[config.mk]
export PLATFORM = ihp-sg13g2
export DESIGN_NAME = one_input_not_flat
export DESIGN_NICKNAME = d
export VERILOG_FILES = /design/src/rtl/gate_fault_pkg.sv /design/src/rtl/one_input_not_if.sv /design/src/rtl/one_input_not_fault_checker.sv /design/src/rtl/one_input_not.sv /design/src/flat_wrapper.sv
export SDC_FILE = /design/constraint.sdc
export NUM_CORES = 1
export LEC_CHECK = 0
export BUFFER_PORTS_ARGS = -buffer_cell sg13g2_buf_4
export CORE_AREA = 20 20 83 86
export CTS_BUF_LIST = sg13g2_buf_8
export DETAILED_ROUTE_END_ITERATION = 10
export DIE_AREA = 0 0 103 106
export MAX_ROUTING_LAYER = Metal4
export PLACE_DENSITY = 0.83
export SLEW_MARGIN = 5
export SYNTH_ARGS = -nofsm -noshare
export SYNTH_HDL_FRONTEND = slang
export SYNTH_SLANG_ARGS = --single-unit
[constraint.sdc]
create_clock -name clk -period 1 [get_ports clk]
set_input_delay 0.05 -clock clk [delete_from_list [all_inputs] [get_ports clk]]
set_output_delay 0.05 -clock clk [all_outputs]
set_load 0.01 [all_outputs]
[src/rtl/gate_fault_pkg.sv]
// gate_fault_pkg
// Constants and types shared by the gate-level fault-simulation cells.
// The diag codes are bit-oriented:
//   bit 0 = "output low while input low" evidence (Z Sa0 or A Sa1)
//   bit 1 = "output high while input high" evidence (Z Sa1 or A Sa0)
// A cell therefore builds its sticky code by OR-ing the two evidence bits.
// When both pieces of evidence are present the result is DIAG_MULTI.
package gate_fault_pkg;

    typedef logic [1:0] diag_t;

    localparam diag_t DIAG_OK    = 2'd0;
    localparam diag_t DIAG_Z0_A1 = 2'd1;
    localparam diag_t DIAG_Z1_A0 = 2'd2;
    localparam diag_t DIAG_MULTI = 2'd3;

    localparam logic SITE_A = 1'b0;
    localparam logic SITE_Z = 1'b1;

endpackage

[src/rtl/one_input_not_if.sv]
// one_input_not_if
// Bundles the data, fault-injection, checker-control and checker-status
// signals of a one-input gate cell. clk and rst_n stay as plain ports.
//   master : drives A, fault_en/site/val, chk_en/chk_clr.
//            Observes Z, mismatch, diag, sample_cnt and err_cnt.
//   slave  : the gate cell (directions reversed).
interface one_input_not_if #(
    parameter int CNT_W = 8
);
    logic                  A;
    logic                  Z;
    logic                  fault_en;
    logic                  fault_site;
    logic                  fault_val;
    logic                  chk_en;
    logic                  chk_clr;
    logic                  mismatch;
    gate_fault_pkg::diag_t diag;
    logic [CNT_W-1:0]      sample_cnt;
    logic [CNT_W-1:0]      err_cnt;

    modport master (
        output A, fault_en, fault_site, fault_val, chk_en, chk_clr,
        input  Z, mismatch, diag, sample_cnt, err_cnt
    );

    modport slave (
        input  A, fault_en, fault_site, fault_val, chk_en, chk_clr,
        output Z, mismatch, diag, sample_cnt, err_cnt
    );
endinterface

[src/rtl/one_input_not_fault_checker.sv]
// fault_checker
// Online checker for a one-input inverting cell. It compares the observed
// output against the ideal ~A, keeps a sticky diagnosis code, and counts
// sampled cycles and mismatches with saturating counters.
// Ports:
//   clk, rst_n  clock; asynchronous active-low reset.
//   a           raw input pin (never faulted).
//   z           observed (possibly faulted) output.
//   chk_en      sample this cycle.
//   chk_clr     synchronous clear. It has priority over chk_en.
//   mismatch    registered: last sampled z differed from ~a.
//   diag        sticky diagnosis code (gate_fault_pkg DIAG_*).
//   sample_cnt  saturating count of sampled cycles.
//   err_cnt     saturating count of sampled mismatches.
import gate_fault_pkg::*;

module fault_checker #(
    parameter int CNT_W = 8
) (
    input  logic             clk,
    input  logic             rst_n,
    input  logic             a,
    input  logic             z,
    input  logic             chk_en,
    input  logic             chk_clr,
    output logic             mismatch,
    output diag_t            diag,
    output logic [CNT_W-1:0] sample_cnt,
    output logic [CNT_W-1:0] err_cnt
);

    // Increment that holds at all-ones instead of wrapping.
    function automatic logic [CNT_W-1:0] sat_inc(input logic [CNT_W-1:0] v);
        return (&v) ? v : v + 1'b1;
    endfunction

    logic  z_ideal;
    logic  miss;
    diag_t evidence;

    always_comb begin
        z_ideal  = ~a;
        miss     = (z != z_ideal);
        evidence = DIAG_OK;
        // Output equal to input is impossible for a healthy inverter.
        // The polarity of that equality says which way the fault pulls.
        if (!a && !z) evidence = evidence | DIAG_Z0_A1;
        if (a && z)   evidence = evidence | DIAG_Z1_A0;
    end

    always_ff @(posedge clk or negedge rst_n) begin
        if (!rst_n) begin
            mismatch   <= 1'b0;
            diag       <= DIAG_OK;
            sample_cnt <= '0;
            err_cnt    <= '0;
        end else if (chk_clr) begin
            mismatch   <= 1'b0;
            diag       <= DIAG_OK;
            sample_cnt <= '0;
            err_cnt    <= '0;
        end else if (chk_en) begin
            mismatch   <= miss;
            diag       <= diag | evidence;
            sample_cnt <= sat_inc(sample_cnt);
            if (miss) err_cnt <= sat_inc(err_cnt);
        end
    end

endmodule

[src/rtl/one_input_not.sv]
// one_input_not
// Single-bit inverter (Z = ~A) with stuck-at fault injection on net A or
// net Z, and an online fault_checker that diagnoses the injected fault.
// The data path is purely combinational and is not affected by reset.
// Ports:
//   clk    clock for the checker.
//   rst_n  asynchronous active-low reset of the checker state.
//   bus    one_input_not_if.slave: A, Z, fault_en/site/val,
//          chk_en/chk_clr, mismatch, diag, sample_cnt, err_cnt.
import gate_fault_pkg::*;

module one_input_not #(
    parameter int CNT_W = 8
) (
    input  logic           clk,
    input  logic           rst_n,
    one_input_not_if.slave bus
);

    logic             a_eff;
    logic             z_int;
    logic             mismatch;
    diag_t            diag;
    logic [CNT_W-1:0] sample_cnt;
    logic [CNT_W-1:0] err_cnt;

    // The injection muxes sit either side of the inverter. A stuck A is
    // therefore seen inverted at Z, while a stuck Z appears at Z directly.
    always_comb begin
        a_eff = bus.A;
        if (bus.fault_en && bus.fault_site == SITE_A) a_eff = bus.fault_val;
        z_int = ~a_eff;
        if (bus.fault_en && bus.fault_site == SITE_Z) z_int = bus.fault_val;
    end

    assign bus.Z = z_int;

    // The checker takes the raw pin A, so its reference is never faulted.
    fault_checker #(
        .CNT_W (CNT_W)
    ) u_checker (
        .clk        (clk),
        .rst_n      (rst_n),
        .a          (bus.A),
        .z          (z_int),
        .chk_en     (bus.chk_en),
        .chk_clr    (bus.chk_clr),
        .mismatch   (mismatch),
        .diag       (diag),
        .sample_cnt (sample_cnt),
        .err_cnt    (err_cnt)
    );

    assign bus.mismatch   = mismatch;
    assign bus.diag       = diag;
    assign bus.sample_cnt = sample_cnt;
    assign bus.err_cnt    = err_cnt;

endmodule

[src/flat_wrapper.sv]
// flat-port wrapper written by rule: the top's interface ports become plain ports
module one_input_not_flat 
#(
    parameter int CNT_W = 8
)
  (clk, rst_n, bus_A, bus_fault_en, bus_fault_site, bus_fault_val, bus_chk_en, bus_chk_clr, bus_Z, bus_mismatch, bus_diag, bus_sample_cnt, bus_err_cnt);
  one_input_not_if #(.CNT_W(CNT_W)) bus_i ();
  input  logic clk;
  input  logic rst_n;
  input wire logic [$bits(bus_i.A)-1:0] bus_A;
  input wire logic [$bits(bus_i.fault_en)-1:0] bus_fault_en;
  input wire logic [$bits(bus_i.fault_site)-1:0] bus_fault_site;
  input wire logic [$bits(bus_i.fault_val)-1:0] bus_fault_val;
  input wire logic [$bits(bus_i.chk_en)-1:0] bus_chk_en;
  input wire logic [$bits(bus_i.chk_clr)-1:0] bus_chk_clr;
  output wire logic [$bits(bus_i.Z)-1:0] bus_Z;
  output wire logic [$bits(bus_i.mismatch)-1:0] bus_mismatch;
  output wire logic [$bits(bus_i.diag)-1:0] bus_diag;
  output wire logic [$bits(bus_i.sample_cnt)-1:0] bus_sample_cnt;
  output wire logic [$bits(bus_i.err_cnt)-1:0] bus_err_cnt;
  assign bus_i.A = bus_A;
  assign bus_i.fault_en = bus_fault_en;
  assign bus_i.fault_site = bus_fault_site;
  assign bus_i.fault_val = bus_fault_val;
  assign bus_i.chk_en = bus_chk_en;
  assign bus_i.chk_clr = bus_chk_clr;
  assign bus_Z = bus_i.Z;
  assign bus_mismatch = bus_i.mismatch;
  assign bus_diag = bus_i.diag;
  assign bus_sample_cnt = bus_i.sample_cnt;
  assign bus_err_cnt = bus_i.err_cnt;
  one_input_not #(.CNT_W(CNT_W)) u_core (.clk(clk), .rst_n(rst_n), .bus(bus_i));
endmodule
# --- Word level (Yosys, flattened, before mapping) ---
# Cells that the tools add are included.
totals:
  reg_bits: 19
  latch_bits: 0
  mem_bits_rw: 0
  romBits: 0
  in_bits: 8
  output_inout_bits: 20
  wordCells: 40
  n_memories: 0
classes:
  addsub: 2
  n_mul: 0
  div: 0
  magnitude_cmp: 0
  n_eq_ne: 3
  shift: 0
  muxes: 15
  n_bitwise: 4
  reduce_logical: 12
ops:
  columns: ["operator", "count"]
  rows:
  - ["two-way mux 8 bit", 7]
  - ["adder 8 x 1 -> 8 bit (second input constant)", 2]
  - ["AND reduction 8 bit", 2]
  - ["two-way mux 2 bit", 3]
  - ["two-way mux 1 bit", 5]
  - ["logical AND 1 bit", 4]
  - ["!= test 2 bit (second input constant)", 2]
  - ["nonzero test 2 bit", 2]
  - ["NOT 1 bit", 3]
  - ["AND reduction 3 bit", 1]
  - ["zero test 1 bit", 2]
  - ["OR 2 bit", 1]
  - ["AND reduction 2 bit", 1]
  - ["!= test 1 bit", 1]

# --- Logic depth before layout (Yosys ltp) ---
logic_depth:
  word_depth: 12
  depth_mapped: 5
  ltp_nobuf: 4

# --- Hierarchy ---
# A second synthesis with hierarchy kept.
unflattened:
  cells_unflattened: 113
  area_unflattened_um2: 1877.9
by_module_without_submodules:
  columns: ["module", "instances", "cells_each", "area_each_um2"]
  rows:
  - ["fault_checker", 1, 110, 1845.2]
  - ["one_input_not", 1, 3, 32.7]

# --- Least setup slack after synthesis ---
# OpenSTA, ideal clock, no wires.
synth_path:
  kind: "in2reg"
  from: "input port bus_fault_site"
  to: "register u_core.u_checker.err_cnt[3]"
  setup_time_ps: 122
  arrival_ps: 805
  t_required_ps: 878
  path_slack_ps: 73
  cell_stages: 5
  path_cell_list: "xnor2_1 > mux2_2 > buf_8 > nor4_2 > mux2_1"
synth_between:
  elab_chain_cells: 8
  elab_cells_between_ends: 9
  classes_between: "1 x eq/ne; 2 x mux; 2 x bitwise; 4 x reduce/logical"
synth_rtl:
  columns: ["element", "line", "text"]
  rows:
  - ["from (decl)", "flat_wrapper.sv:12", "input wire logic [$bits(bus_i.fault_site)-1:0] bus_fault_site;"]
  - ["NOT 1 bit", "one_input_not.sv:31", "if (bus.fault_en && bus.fault_site == SITE_A) a_eff = bus.fault_val;"]
  - ["logical AND 1 bit", "one_input_not.sv:31", null]
  - ["two-way mux 1 bit", "one_input_not.sv:31", null]
  - ["NOT 1 bit", "one_input_not.sv:32", "z_int = ~a_eff;"]
  - ["two-way mux 1 bit (*)", "one_input_not.sv:33", "if (bus.fault_en && bus.fault_site == SITE_Z) z_int = bus.fault_val;"]
  - ["!= test 1 bit (*)", "one_input_not_fault_checker.sv:43", "miss = (z != z_ideal);"]
  - ["nonzero test 2 bit (no source line) (*)", null, null]
  - ["AND reduction 3 bit (no source line) (*)", null, null]
  - ["to (signal assigned)", "one_input_not_fault_checker.sv:66", "if (miss) err_cnt <= sat_inc(err_cnt);"]
  - ["to (decl)", "one_input_not_fault_checker.sv:29", "output logic [CNT_W-1:0] err_cnt"]
# Every way passes the cells marked *; elsewhere a longest branch is shown, timed or not.
# A chain may end at the register's enable or synchronous reset.

# --- Worst setup path after layout ---
layout_path:
  from: "register u_core.u_checker.err_cnt[7]"
  to: "register u_core.u_checker.err_cnt[2]"
layout_between:
  elab_chain_cells: 3
layout_rtl:
  columns: ["element", "line", "text"]
  rows:
  - ["AND reduction 8 bit", "one_input_not_fault_checker.sv:34", "return (&v) ? v : v + 1'b1;"]
  - ["!= test 2 bit (no source line)", null, null]
  - ["AND reduction 3 bit (no source line)", null, null]
# Every way passes these cells.

==> impl_metrics.csv <==
group,metric,value,unit
outcome,outcome,"completed",
place,dpl.hpwl,2.97,mm
place,portBuffers,27,
grt,grt_pass1_vias,975,
cts,tritoncts,"built",
critical_path,cp_common_cell,"nor2_1",
timing,slew_violations,0,
min_path,hp-start,"bus_chk_clr",
timing,rsz0062_at_grt,"true",
power,cellLeakagePower,0.0996,uW
timing,hold_slack,0.0682,ns
finish,num_antenna_cells,0,
yosys,synthSimpleGateAreaFrac,0.294,
critical_path,cp_data_required_time,1.00,ns
grt,overflow,0,
route,wl_metal3,1.53,mm
critical_path,r2r-start,"u_core.u_checker.err_cnt[7]$_DFFE_PN0P_",
run,maxCapViolCount,0,
power,vdd_ir_drop_max,4990,uV
route,dr.pass1.iters,4,
critical_path,r2r_setup_slack,0.1,ns
cts,numCtsBuffers,5,
yosys,synth_cell_types,27,
grt,antenna_found_initial,0,
power,powerDensity,714,mW/mm^2
floorplan,die_area,0.0109,mm^2
critical_path,cp_max_fo,4,
timing,finalSetupViolations,0,
critical_path,critical_path.top_delay_family,"simple AND/OR/NAND/NOR gates",
critical_path,crit_path_end_kind,"flop",
critical_path,startpoint_type,"flop",
critical_path,r2r-end,"u_core.u_checker.err_cnt[2]$_DFFE_PN0P_",
floorplan,pin_count,28,
floorplan,coreArea,0.00377,mm^2
finish,fin_cells,157,
route,ant_nets,0,
cts,cts_root_buffer,"buf_8",
critical_path,crit_slowest_cell,"nor2_1",
yosys,post_synth.cell_area_avg,16.2,um^2
timing,max_slew_margin,0.905,
timing,fmax,1.11,GHz
floorplan,die_width,103,um
grt,metal3_usage,0.0737,
route,finalWirelength,3.73,mm
timing,tightest_slew,0.237,ns
floorplan,rows,16,
place,dp.cells,149,
floorplan,start_util,0.484,
min_path,min_path_type,"primary input to flop",
route,post-route-drc-count,0,
grt,grtUsagemetal2,0.143,
cts,cts_buffer_depth,2,
critical_path,worst-path-buf-inv,0,
route,drt-wirelength-per-cell,23.8,um
route,drt-initial-drc-count,76,
critical_path,criticalPathCategory,"flop to flop",
grt,grt_use_total,0.0724,
critical_path,slowest_delay,0.20,ns
grt,grt.busiest_layer,"Metal2",
route,routed-via-count,960,
floorplan,fp.dieH,106,um
finish,area_delta_synth_final,32.6,%
route,wl_metal2,2.04,mm
yosys,syn-cell-area,0.00183,mm^2
min_path,min_to,"u_core.u_checker.mismatch$_DFFE_PN0P_",
yosys,synth.area.mux_share,0.0407,
floorplan,n_tap_cell,0,
finish,drive_above_1_share,0.248,
yosys,synth_xor_area_frac,0.00794,
timing,min_period_over_period,0.901,
grt,gr-usage-metal4,0,
route,via_per_inst,6.11,
yosys,synth-compound-area-share,0.0973,
cts,clkTransAtPathRegs,0.03,ns
yosys,synth_nets,121,
critical_path,path_cells,"nand4_1 -> nor2_1 -> nor2_1 -> a221oi_1",
timing,hold_viol_final,0,
critical_path,rr_worst_depth,4,
critical_path,arrival,0.90,ns
place,gp_congestion,0.695,
yosys,ys_warn_count,1,
yosys,synth_comb_area_leader,"simple AND/OR/NAND/NOR gates",
grt,grt_pass1_wl,6.04,mm
cts,clock-sinks,19,
finish,nNetsFinal,166,
cts,clk_latency,0.14,ns
yosys,synth_seq_area_share,0.509,
timing,fin_skew,0.00194,ns
grt,grt_max_degree,9,
min_path,holdPathStages,2,
timing,drv_fanout,0,
yosys,ys_seq_elements,19,
timing,finalCriticalPeriod,0.901,ns
route,wl_metal4,161,um
yosys,synthCells,113,
cts,h-tree-depth,2,
[cells in the final DEF (no fill, tap or decap)]
| cell type | instances |
|---|---|
| a21o_1 | 1 |
| a21oi_1 | 10 |
| a221oi_1 | 2 |
| and2_1 | 3 |
| and3_1 | 1 |
| and4_1 | 1 |
| buf_1 | 12 |
| buf_2 | 1 |
| buf_4 | 28 |
| buf_8 | 5 |
| dfrbpq_1 | 19 |
| inv_1 | 11 |
| mux2_1 | 3 |
| mux2_2 | 1 |
| nand2_1 | 6 |
| nand2b_1 | 1 |
| nand3_1 | 5 |
| nand3b_1 | 1 |
| nand4_1 | 5 |
| nor2_1 | 17 |
| nor2_2 | 2 |
| nor2b_1 | 2 |
| nor3_1 | 8 |
| nor4_1 | 1 |
| nor4_2 | 1 |
| o21ai_1 | 5 |
| or3_1 | 1 |
| or3_2 | 1 |
| or4_1 | 2 |
| xnor2_1 | 1 |
[metrics by stage]
stage / area (um^2) / TNS [ns] / setup slack, ns / power (uW) / utilization
after detailed placement: 2280 / 0 / 0.0218 / 1170 / 0.603
final: 2420 / 0 / 0.0985 / 1730 / 0.642
after global routing: 2420 / -0.0321 / -0.0321 / 1780 / 0.642
after floorplan: 1830 / 0 / 0.0734 / 1110 / -
after CTS: 2400 / 0 / 0.0569 / 1740 / 0.636
after global placement: 2280 / 0 / 0.0570 / 1170 / 0.603
[worst max-delay path by stage]
| stage | slack (ns) | cells past startpoint | startpoint | endpoint |
|---|---|---|---|---|
| after global placement | 0.06 | 6 | bus_fault_site | u_core.u_checker.err_cnt[1]$_DFFE_PN0P_ |
| final | 0.1 | 4 | u_core.u_checker.err_cnt[7]$_DFFE_PN0P_ | u_core.u_checker.err_cnt[2]$_DFFE_PN0P_ |
| after detailed placement | 0.02 | 6 | bus_fault_site | u_core.u_checker.err_cnt[1]$_DFFE_PN0P_ |
| after CTS | 0.06 | 3 | u_core.u_checker.err_cnt[0]$_DFFE_PN0P_ | u_core.u_checker.err_cnt[6]$_DFFE_PN0P_ |
| after global routing | -0.03 | 4 | u_core.u_checker.sample_cnt[2]$_DFFE_PN0P_ | u_core.u_checker.sample_cnt[6]$_DFFE_PN0P_ |
| after floorplan | 0.07 | 5 | bus_fault_site | u_core.u_checker.err_cnt[3]$_DFFE_PN0P_ |
[registers in the layout, indices dropped and copies added (netlist names)]
name,count
u_core.u_checker.err_cnt,8
u_core.u_checker.mismatch,1
u_core.u_checker.diag,2
u_core.u_checker.sample_cnt,8
[cells in the mapped netlist]
cell      number  area (um^2)
o21ai_1        5         45.4
a221oi_1       2         29.0
nand3_1        5         45.4
and2_1         3         27.2
xnor2_1        1         14.5
nor4_2         1         21.8
nor3_1         8         72.6
nor2_1        19          138
mux2_2         1         20.0
inv_1         10         54.4
buf_1          2         14.5
or4_1          2         29.0
nand4_1        5         54.4
or3_1          1         12.7
or3_2          1         14.5
and3_1         1         12.7
nand2_1        6         43.5
a21o_1         1         12.7
nor2b_1        2         18.1
nor4_1         1         10.9
buf_8          1         23.6
a21oi_1       10         90.7
nand3b_1       1         12.7
mux2_1         3         54.4
and4_1         1         14.5
dfrbpq_1      19          931
nand2b_1       1         9.07
[routing by layer]
| layer | vias to the layer above | part of all wire |
|---|---|---|
| Metal4 | 0 | 0.043 |
| Metal2 | 437 | 0.55 |
| Metal3 | 19 | 0.41 |
| Metal5 | - | 0 |
| Metal1 | 504 | - |
[power by group]
part | switching (uW) | total, uW | internal (uW)
sequential | 9.17 | 1060 | 1050
clock | 197 | 567 | 371
combinational | 54.5 | 104 | 49.7
total | 260 | 1730 | 1470
[timing repair]
action / 4_1_cts / 5_1_grt
setup buffers: 0 / 2
hold buffers: 0 / 0
setup endpoints to repair: 0 / 6
resized for setup: 0 / 2
[kinds of logic (layout without fill, tap and decap cells)]
group / after synthesis / count (layout)
xor gates and xnor gates: 1 / 1
AOI/OAI and AO/OA: 18 / 18
and+or+nand+nor: 58 / 58
muxes: 4 / 4
DFF: 19 / 19
buffers and inverters: 13 / 57
[area by class of cell]
cell class	instances	area, um^2
Fill cell	196	1350
Inverter	10	54.4
Sequential cell	19	931
Multi-Input combinational cell	81	811
Clock buffer	5	118
Clock inverter	1	5.44
Timing Repair Buffer	41	503
No activity file was read; power rests on OpenSTA's default activity.
